**config.mk**
```make
export PLATFORM = asap7
export DESIGN_NAME = paper_sequencer
export DESIGN_NICKNAME = d
export VERILOG_FILES = /design/src/rtl/paper_sequencer.sv
export SDC_FILE = /design/constraint.sdc
export NUM_CORES = 1
export LEC_CHECK = 0
export BUFFER_PORTS_ARGS = -buffer_cell BUFx2_ASAP7_75t_R
export CELL_PAD_IN_SITES_DETAIL_PLACEMENT = 1
export CELL_PAD_IN_SITES_GLOBAL_PLACEMENT = 1
export CORE_UTILIZATION = 41
export CORNER = WC
export DETAILED_ROUTE_END_ITERATION = 8
export PLACE_DENSITY_LB_ADDON = 0.1
export SLEW_MARGIN = 10
export SYNTH_ARGS = -nofsm -noshare
export SYNTH_HDL_FRONTEND = slang
export SYNTH_SLANG_ARGS = --single-unit
```
**constraint.sdc**
```tcl
# times in ps, capacitances in fF
create_clock -name clk -period 540 [get_ports clk]
set_input_delay 54 -clock clk [delete_from_list [all_inputs] [get_ports clk]]
set_output_delay 54 -clock clk [all_outputs]
set_load 10 [all_outputs]
```
**src/rtl/paper_sequencer.sv**
```systemverilog
// Fetch/execute sequencer for the 2-bit paper processor; one incrementer is shared
// between register INC/DEC and PC advance. Optional macro: SINGLE_STEP_EN.
module paper_sequencer #(
    parameter int W = 2
) (
    input  logic         clk,
    input  logic         reset,
    input  logic         run,
    input  logic         step,
    output logic [W-1:0] imem_addr,
    input  logic [W+1:0] imem_data,
    output logic [W-1:0] reg_sel,
    input  logic [W-1:0] reg_rdata,
    output logic [W-1:0] reg_wdata,
    output logic         reg_we,
    output logic         inc_en,
    output logic [W-1:0] inc_a,
    input  logic [W-1:0] inc_sum,
    input  logic         inc_carry,
    output logic [W-1:0] pc,
    output logic         busy,
    output logic         halted,
    output logic         overflow
);
    typedef enum logic [2:0] {IDLE, FETCH, EXEC, PCINC, HALT} state_t;

    localparam logic [1:0] OP_INC = 2'b00;
    localparam logic [1:0] OP_DEC = 2'b01;
    localparam logic [1:0] OP_ISZ = 2'b10;

    state_t       state, state_next;
    logic [W+1:0] ir, ir_next;
    logic [W-1:0] pc_next;
    logic         skip, skip_next;
    logic         ovf_next;
    logic [1:0]   opcode;
    logic [W-1:0] operand;
    logic         start;
    logic         continue_run;

    assign opcode  = ir[W+1:W];
    assign operand = ir[W-1:0];

`ifdef SINGLE_STEP_EN
    logic step_q;

    always_ff @(posedge clk) begin
        if (reset) step_q <= 1'b0;
        else       step_q <= step;
    end

    // Only a fresh step edge seen while idle launches one instruction.
    assign start        = run && step && !step_q;
    assign continue_run = 1'b0;
`else
    logic step_unused;

    assign step_unused  = step;
    assign start        = run;
    assign continue_run = run;
`endif

    always_comb begin
        state_next = state;
        pc_next    = pc;
        ir_next    = ir;
        skip_next  = skip;
        ovf_next   = overflow;
        imem_addr  = '0;
        reg_sel    = '0;
        reg_wdata  = '0;
        reg_we     = 1'b0;
        inc_en     = 1'b0;
        inc_a      = '0;
        busy       = 1'b0;
        halted     = 1'b0;
        case (state)
            IDLE: begin
                if (start) state_next = FETCH;
            end
            FETCH: begin
                busy       = 1'b1;
                imem_addr  = pc;
                ir_next    = imem_data;
                state_next = EXEC;
            end
            EXEC: begin
                busy    = 1'b1;
                reg_sel = operand;
                case (opcode)
                    OP_INC: begin
                        inc_en     = 1'b1;
                        inc_a      = reg_rdata;
                        reg_wdata  = inc_sum;
                        // A reset arriving mid-EXEC must suppress the write.
                        reg_we     = !reset;
                        ovf_next   = overflow | inc_carry;
                        state_next = PCINC;
                    end
                    OP_DEC: begin
                        // Decrement as ~(~x + 1) so the single incrementer serves both.
                        inc_en     = 1'b1;
                        inc_a      = ~reg_rdata;
                        reg_wdata  = ~inc_sum;
                        reg_we     = !reset;
                        ovf_next   = overflow | inc_carry;
                        state_next = PCINC;
                    end
                    OP_ISZ: begin
                        skip_next  = (reg_rdata == '0);
                        state_next = PCINC;
                    end
                    default: begin
                        if (operand == pc) begin
                            state_next = HALT;
                        end else begin
                            pc_next    = operand;
                            state_next = continue_run ? FETCH : IDLE;
                        end
                    end
                endcase
            end
            PCINC: begin
                busy    = 1'b1;
                inc_en  = 1'b1;
                inc_a   = pc;
                pc_next = inc_sum;
                if (skip) skip_next  = 1'b0;
                else      state_next = continue_run ? FETCH : IDLE;
            end
            HALT: begin
                halted = 1'b1;
            end
            default: begin
                state_next = IDLE;
            end
        endcase
    end

    always_ff @(posedge clk) begin
        if (reset) begin
            state    <= IDLE;
            pc       <= '0;
            ir       <= '0;
            skip     <= 1'b0;
            overflow <= 1'b0;
        end else begin
            state    <= state_next;
            pc       <= pc_next;
            ir       <= ir_next;
            skip     <= skip_next;
            overflow <= ovf_next;
        end
    end
endmodule

```
-- Word level (Yosys, flattened, before mapping)
Cells that the tools add are included.
- equality and inequality tests: 12
- mux-type cells: 23
- bitwise logic cells: 4
- reductions and logical operators: 12
- operator list (kind ; count):
    2-bit one-hot mux with 2 select lines ; 4
    3-bit one-hot mux with 5 select lines ; 1
    3-bit 2-to-1 mux ; 4
    2-bit 2-to-1 mux ; 5
    2-bit inequality test (second input constant) ; 5
    1-bit 2-to-1 mux ; 7
    3-bit by 2-bit equality test with 1-bit output (second input constant) ; 2
    3-bit AND reduction ; 2
    3-bit OR reduction ; 2
    2-bit zero test ; 2
    2-bit inverter ; 2
    1-bit one-hot mux with 2 select lines ; 2
    2-bit AND reduction ; 2
    3-bit by 1-bit equality test with 1-bit output (second input constant) ; 1
    3-bit equality test (second input constant) ; 1
    3-bit zero test ; 1
    2-bit by 1-bit equality test with 1-bit output (second input constant) ; 1
    2-bit equality test ; 1
    2-bit equality test (second input constant) ; 1
    2-bit nonzero test ; 1
    2-bit OR reduction ; 1
    1-bit zero test ; 1
    1-bit inverter ; 1
    1-bit OR ; 1
- bits in registers: 11
- input port bits: 13
- output and inout port bits: 15
- word-level logic and storage cells: 56

-- Depth between registers and ports, before layout
Gate-level depths: netlist (run 1).
- depth after elaboration: 4
- mapped depth: 7
- mapped depth without buffers: 4

-- Worst setup path before layout (run 1)
Ideal clock, no wire load.
- path kind: flip-flop to output port
- start point: register pc[0]
- end point: output port inc_a[0]
- data arrival time: 301.4 ps
- data required time: 486.0 ps
- path slack: 184.6 ps
- stages on the path, launching flop included: 4
- buffers on the path: 1
- path through: DFFHQNx1 INVx1 AO32x1 BUFx2
- longest elaborated chain between the ends: 1
- ends and longest elaborated chain (what ; line ; text):
    from (decl) ; 20 ; output logic [W-1:0] pc,
    from (signal assigned) ; 149 ; pc <= pc_next;
    2-bit one-hot mux with 2 select lines ; 77 ; case (state)
    to (decl) ; 17 ; output logic [W-1:0] inc_a,
Every way passes these cells.

-- Final worst setup path (run 1)
- start point: register state[2]
- end point: output port imem_addr[0]
- longest elaborated chain between the ends: 2
- ends and longest elaborated chain (what ; line ; text):
    from (decl) ; 31 ; state_t state, state_next;
    from (signal assigned) ; 148 ; state <= state_next;
    3-bit by 1-bit equality test with 1-bit output ; 77 ;
    2-bit 2-to-1 mux ; 77 ;
    to (decl) ; 10 ; output logic [W-1:0] imem_addr,
Every way passes these cells.

==> key figures, run 1 <==
Outcome
  – Outcome: completed

Clock tree
  – H-tree Lvls: 1
  – CTS resizes: 0
  – Root buffer cell: BUFx2
  – CTS tree: done
  – Clock latency on the worst-skew pair: 60 ps
  – Clock Path Buffers: 2
  – Cts hold-fix bufs: 0
  – CTS buffer count: 3
  – Number of clock sinks: 11
  – Setup Buffers After CTS: 0
  – Worst-path clk slew: 33 ps

Die
  – Die X: 7.34 µm
  – Full die area: around 54 µm²
  – Core Rows: 19
  – Die Span Y: between 7 and 8 µm
  – Core area: 27.1 µm²
  – # IOs: 28
  – Starting Density: between 40% and 50%

Timing
  – Hold_ws: 13.8 ps
  – Worst slew pin tran: 135 ps
  – Tmin final: 494 ps
  – RSZ-0062 raised after global routing: no
  – Final worst path period share: 91.4%
  – Final setup TNS: 0 ps
  – Final Hold Fails: 0
  – Fin. max-slew vios: 0
  – Clock Skew: ~3.6 ps
  – Fmax achieved: around 2000 MHz
  – Relative slew slack: about 58%
  – Final setup violation count: 0

Synthesis
  – Largest family of logic cells by synthesized area: simple AND/OR/NAND/NOR gates
  – Post-synthesis xor/xnor area fraction: 8.23%
  – Sequential element share of the synthesized area: approximately 27%
  – Ys Warns: 1
  – Mapped Cells: 98
  – Post-Syn Area per Cell: 0.119 µm²
  – Synth Register Bits: 11
  – Synth area leader: DFFHQNx1
  – Adder-cell share of the synthesized area: 0%
  – Compound-gate portion of the synthesized area: 23.1%
  – Synth area leaders: DFFHQNx1 (27%), XNOR2x2 (8.2%), AOI211x1 (6.0%), AND4x1 (5.2%), NOR2x1 (5.2%)
  – Area share of the largest cell type after synthesis: 27.4%
  – Simple-Gate Fraction of Synth Area: a little over a quarter
  – Syn nets: 111
  – Synth Cell Area: 11.7 µm²
  – Unique cell type count in the Yosys netlist: 24

Layout
  – Syn-to-layout area delta: 18.8%
  – Fillers: 216
  – Share of cells above drive strength 1: 48.7%
  – N_diodes: 0
  – Final #Nets: approximately 130
  – Layout Utilization: between 50% and 60%
  – Final Cell Area: 13.9 µm²

Setup path
  – Startpoint types: flip-flop
  – CP top delay family: flip-flops
  – Worst Path Max Fanout: 11
  – Worst setup EP type: output port
  – CP required: 486 ps
  – Worst Path Buf+Inv: 2
  – Max incr delay on CP: 135 ps
  – Cell chain of the critical path: INVx1 > OR3x1 > NOR2x1 > BUFx2
  – WS Path Type: flip-flop to output port
  – Crit-path slowest cell: DFFHQNx1
  – Crit path arrival time: 440 ps

Hold path
  – HP Class: input port to flip-flop

Drt
  – Wirelength per Cell: 1.55 µm
  – Vias/cell: 5.64
  – Total number of vias: 874
  – DRT antenna net count: 0
  – Top routing layer in use: M5
  – DR pass1 iterations: 2
  – M3 wire len: 110 µm
  – Drt initial violations: 22
  – DRT M2 WL: 92 µm
  – Drt drc: 0
  – M4 wire length: 23 µm
  – Total wire length: 240 µm

Pwr
  – Leakage power: 171 nW
  – PwrDens: 4760 mW/mm²
  – VDD IR max: 1.89 mV

Placement
  – Buffers on Ports: 26
  – GPL Wtd Cong: 0.490
  – Post-detail-place hpwl: 189 µm
  – Cell Area, Placed: 13.6 µm²

Global routing
  – Vias in the first global route: 904
  – Global-route wire length before repair: 400 µm
  – Global route overflow: 0
  – Largest net degree at the start of global routing: 12
  – All-layer global routing usage: 6.08%

Run
  – Max_cap viols: 0
synthesized netlist by cell type (all sizes together):
master,instances
AND2,6
AND3,2
AND4,6
AO21,5
AO32,2
AOI21,2
AOI211,4
BUF,11
DFFHQN,11
INV,13
NAND2,5
NOR2,7
OA21,5
OA211,5
OR2,2
OR3,5
OR4,1
XNOR2,6
final timing paths:
path | startpoint | to | slack, ps | cells after the start
max | state[2] | imem_addr[0] | 46 | 4
min | reset | pc[1] | 14 | 2
max reg2reg | state[2] | ir[2] | 156 | 4
min reg2reg | skip | skip | 110 | 2
worst register-to-register path: cells and delay by family (launching register included):
kind                   cells  stage delay [ps]
flip-flops                 1              135
AND/OR/NAND/NOR            2              128
buffers and inverters      1               58
AO/OA/AOI/OAI              1               44
cell type report:
class	instances	area, µm²	area share (%)
clock buffers	4	0.292	2.10
multi-input cells	63	6.78	48.8
flip-flops and latches	11	3.21	23.1
well taps	38	1.11	7.97
repair buffers	26	1.90	13.6
inverters	13	0.612	4.41
through the flow:
step	power, mW	setup WS, ps	cells
2_1_floorplan	0.0528	185	98
3_3_place_gp	0.0544	125	151
3_5_place_dp	0.0547	120	151
4_1_cts	0.0667	47.5	155
5_1_grt	0.0686	29.2	155
6_report	0.0662	46.5	155
cell families (layout without fill, tap and decap cells):
group / after synthesis / count (layout)
simple gates: 34 / 34
buf+inv: 24 / 43
compound gates: 23 / 23
flops: 11 / 11
xor+xnor: 6 / 6
metal layers:
layer	vias up	track usage [%]
M2	449	12.4
M6	0	0
M1	364	-
M7	-	0
M3	46	11.5
M4	15	3.62
M5	0	2.47
registers in the layout (all words and copies together), names as in the netlist:
signal and flops:
ir 4, overflow 1, pc 2, skip 1, state 3
report_power, final:
group	leakage, nW	switching [mW]	total, mW	internal, mW
registers	29.4	0.00350	0.0254	0.0219
clock network	3.77	0.00657	0.0124	0.00583
logic	138	0.0162	0.0284	0.0121
cells in the final DEF, fill, tap and decap left out:
cell	n
AOI21x1	2
AO21x1	5
OR3x1	5
AO32x1	2
OR4x1	1
OA211x2	5
AOI211x1	4
AND3x2	1
AND3x1	1
AND4x1	6
INVx2	1
NOR2x1	7
OA21x2	5
OR2x4	1
XNOR2x2	6
INVx1	11
BUFx2	30
AND2x2	6
INVx3	1
NAND2x1	5
DFFHQNx1	11
OR2x2	1
No activity file was read; power rests on OpenSTA's default activity.
==> run 2: changes to the inputs <==
--- a/config.mk
+++ b/config.mk
@@ -8,7 +8,7 @@
 export BUFFER_PORTS_ARGS = -buffer_cell BUFx2_ASAP7_75t_R
 export CELL_PAD_IN_SITES_DETAIL_PLACEMENT = 1
 export CELL_PAD_IN_SITES_GLOBAL_PLACEMENT = 1
-export CORE_UTILIZATION = 41
+export CORE_UTILIZATION = 35
 export CORNER = WC
 export DETAILED_ROUTE_END_ITERATION = 8
 export PLACE_DENSITY_LB_ADDON = 0.1
==> constraint.sdc (replaced) <==
# times in ps, capacitances in fF
create_clock -name clk -period 460 [get_ports clk]
set_input_delay 46 -clock clk [delete_from_list [all_inputs] [get_ports clk]]
set_output_delay 46 -clock clk [all_outputs]
set_load 10 [all_outputs]
==> run 2 against run 1 <==
Effect of this change:
- total power rose by 18%
- critical path depth did not move
- first-iteration DRC count fell by 18%
- sequential power rose by 16%
- wire length rose by 3.3%
- clock power rose by 19%
- count of clock-buffer cells in the layout did not move
- die area rose by 12%
- critical path type unchanged
- largest cell class unchanged
==> key figures, run 2 (synthesis results as in run 1) <==
Die
  – Core Rows: 21 (was 19)
  – Die X: 7.78 µm (was 7.34 µm)
  – Starting Density: 36.0% (was 43.1%)
  – # IOs: 28 (unchanged)
  – Die Span Y: 7.78 µm (was 7.34 µm)
  – Full die area: 60.5 µm² (was 53.9 µm²)
  – Core area: 32.5 µm² (was 27.1 µm²)

Layout
  – Largest Register: ir (unchanged)
  – Final #Nets: 133 (was 131)
  – Biggest regs: ir: 4 flops, state: 3 flops, pc: 2 flops (unchanged)
  – Commonest non-fill, non-tap cell in the layout: BUFx2 (unchanged)
  – Fin cells: 161 (was 155)
  – Max reg flops: 4 (unchanged)
  – N_diodes: 0 (unchanged)
  – Syn-to-layout area delta: 21.3% (was 18.8%)
  – Final Cell Area: 14.2 µm² (was 13.9 µm²)
  – Share of cells above drive strength 1: 51.3% (was 48.7%)
  – Most frequent cells in the layout: BUFx2 (32), INVx1 (11), DFFHQNx1 (10) (was BUFx2 (30), INVx1 (11), DFFHQNx1 (11))

Pwr
  – VDD IR max: 2.65 mV (was 1.89 mV)
  – Switching pwr: 31.2 µW (was 26.2 µW)
  – Sw Share: 39.9% (was 39.6%)
  – PwrDens: 5530 mW/mm² (was 4760 mW/mm²)
  – Int Power: 47.0 µW (was 39.8 µW)
  – Seq pwr share: 37.6% (was 38.4%)
  – Leakage power: 175 nW (was 171 nW)
  – Clock Power Share: 18.8% (about the same)
  – Combinational share of power: 43.6% (was 42.9%)

Drt
  – DR pass1 iterations: 2 (unchanged)
  – DRT M2 WL: 100 µm (was 92 µm)
  – Vias/cell: 5.58 (was 5.64)
  – M4 wire length: 18 µm (was 23 µm)
  – M3 wire len: 114 µm (was 110 µm)
  – Wirelength per Cell: 1.54 µm (was 1.55 µm)
  – Total number of vias: 898 (was 874)
  – Total wire length: 248 µm (was 240 µm)
  – Drt drc: 0 (unchanged)
  – Drt initial violations: 18 (was 22)
  – DRT antenna net count: 0 (unchanged)

Hold path
  – Worst Hold Depth: 2 (unchanged)
  – HP Class: input port to flip-flop (unchanged)
  – Hold_sp: reset (unchanged)
  – Hold EP: state[0] (was pc[1])

Setup path
  – R2R setup slack: 119 ps (was 156 ps)
  – WS Path Type: flip-flop to output port (unchanged)
  – CP required: 414 ps (was 486 ps)
  – Launch point of the worst reg-to-reg path: state[2] (unchanged)
  – FF-to-FF End: ir[2] (unchanged)
  – Crit-path slowest cell: DFFHQNx1 (unchanged)
  – Crit path arrival time: 398 ps (was 440 ps)
  – Cell chain of the critical path: INVx1 > OR3x2 > NOR2x1 > BUFx2 (was INVx1 > OR3x1 > NOR2x1 > BUFx2)
  – Worst setup EP type: output port (unchanged)
  – Reg2Reg Depth: 4 (unchanged)
  – Worst Path Max Fanout: 10 (was 11)
  – Max incr delay on CP: 114 ps (was 135 ps)
  – Startpoint types: flip-flop (unchanged)

Timing
  – Fin. max-slew vios: 0 (unchanged)
  – Final worst path period share: 96.4%
  – Final setup TNS: 0 ps (unchanged)
  – Final setup violation count: 0 (unchanged)
  – Tmin final: 444 ps
  – Fmax achieved: between 2000 and 2500 MHz
  – Final Hold Fails: 0 (unchanged)
  – Clock Skew: 4.98 ps (was 3.65 ps)
  – Worst slew pin tran: 137 ps (was 135 ps)
  – Relative slew slack: 57.3% (was 57.9%)

Placement
  – Buffers on Ports: 26 (unchanged)
  – Cell Area, Placed: 13.9 µm² (was 13.6 µm²)
  – Post-Place Cells: 157 (was 151)
  – Post-detail-place hpwl: 196 µm (was 189 µm)
  – GPL Wtd Cong: 0.475 (was 0.490)

Global routing
  – Global route overflow: 0 (unchanged)
  – Largest net degree at the start of global routing: 11 (was 12)
  – Global-route wire length before repair: 395 µm (was 400 µm)
  – Vias in the first global route: 906 (was 904)
  – All-layer global routing usage: 5.24% (was 6.08%)

Clock tree
  – Worst-path clk slew: 36 ps (was 33 ps)
  – Clock latency on the worst-skew pair: 61 ps (was 60 ps)
  – Clock Path Buffers: 2 (unchanged)
  – CTS buffer count: 3 (unchanged)
  – Root buffer cell: BUFx2 (unchanged)
  – H-tree Lvls: 1 (unchanged)
  – Setup Buffers After CTS: 0 (unchanged)
  – CTS tree: done (unchanged)
  – Number of clock sinks: 11 (unchanged)

Run
  – Max_cap viols: 0 (unchanged)

Outcome
  – Outcome: completed (unchanged)
-- run 2: cell types whose count changed in the layout (fill, tap and decap cells not counted), sizes merged --
| cell | delta |
|---|---|
| BUF | +2 |
-- run 2: power groups by stage --
stage	Sequential, mW	Clock (mW)	Combinational, mW
after floorplan	0.0282	0	0.0338
after detailed placement	0.0303	0	0.0343
after global placement	0.0302	0	0.0340
after CTS	0.0294	0.0150	0.0344
final	0.0295	0.0148	0.0342
after global routing	0.0297	0.0156	0.0355
-- run 2: layout make-up --
| type | instances | area (µm²) |
|---|---|---|
| Multi-Input combinational cell | 63 | 6.79 |
| Timing Repair Buffer | 28 | 2.04 |
| Clock buffer | 4 | 0.292 |
| Inverter | 13 | 0.612 |
| Fill cell | 231 | 18.3 |
| Tap cell | 42 | 1.22 |
| Sequential cell | 11 | 3.22 |
-- run 2: through the flow --
stage / total power, mW / hold slack, ps / setup WS, ps / utilization [%]
detailed placement: 0.0646 / 75.7 / 75.2 / 42.7
floorplan: 0.0620 / 39.0 / 113 / -
global placement: 0.0642 / 75.9 / 78.3 / 42.7
CTS: 0.0787 / 6.66 / 0.844 / 43.6
global route: 0.0809 / 6.05 / -2.98 / 43.7
finish: 0.0784 / 5.58 / 16.4 / 43.7
-- run 2: critical path, delay by kind of cell, from the launching register on --
family / cells / cell delay (ps)
buf+inv: 2 / 109
simple gates: 2 / 110
flops: 1 / 114
-- run 2: repair_timing --
item | in CTS | in global routing
hold endpoints to repair | 0 | 0
hold buffers | 0 | 0
gates resized for setup | 0 | 2
setup endpoints to repair | 0 | 3
-- run 2: worst max-delay path by stage --
stage	startpoint	cells past startpoint	endpoint	slack [ps]
2_1_floorplan	pc[0]	3	inc_a[0]	113
3_3_place_gp	state[2]	4	imem_addr[0]	78
3_5_place_dp	state[2]	4	imem_addr[1]	75
4_1_cts	state[2]	4	imem_addr[1]	0.8
5_1_grt	state[2]	4	imem_addr[1]	-3
6_report	state[2]	4	imem_addr[1]	16
-- run 2: metal layers --
| metal | GRT usage [%] | vias up | share of wire [%] |
|---|---|---|---|
| M7 | 0 | - | 0 |
| M6 | 0 | 0 | 0 |
| M5 | 2.62 | 0 | 5.6 |
| M4 | 2.45 | 18 | 7.3 |
| M3 | 10.3 | 35 | 46 |
| M2 | 10.4 | 477 | 40 |
| M1 | - | 368 | - |
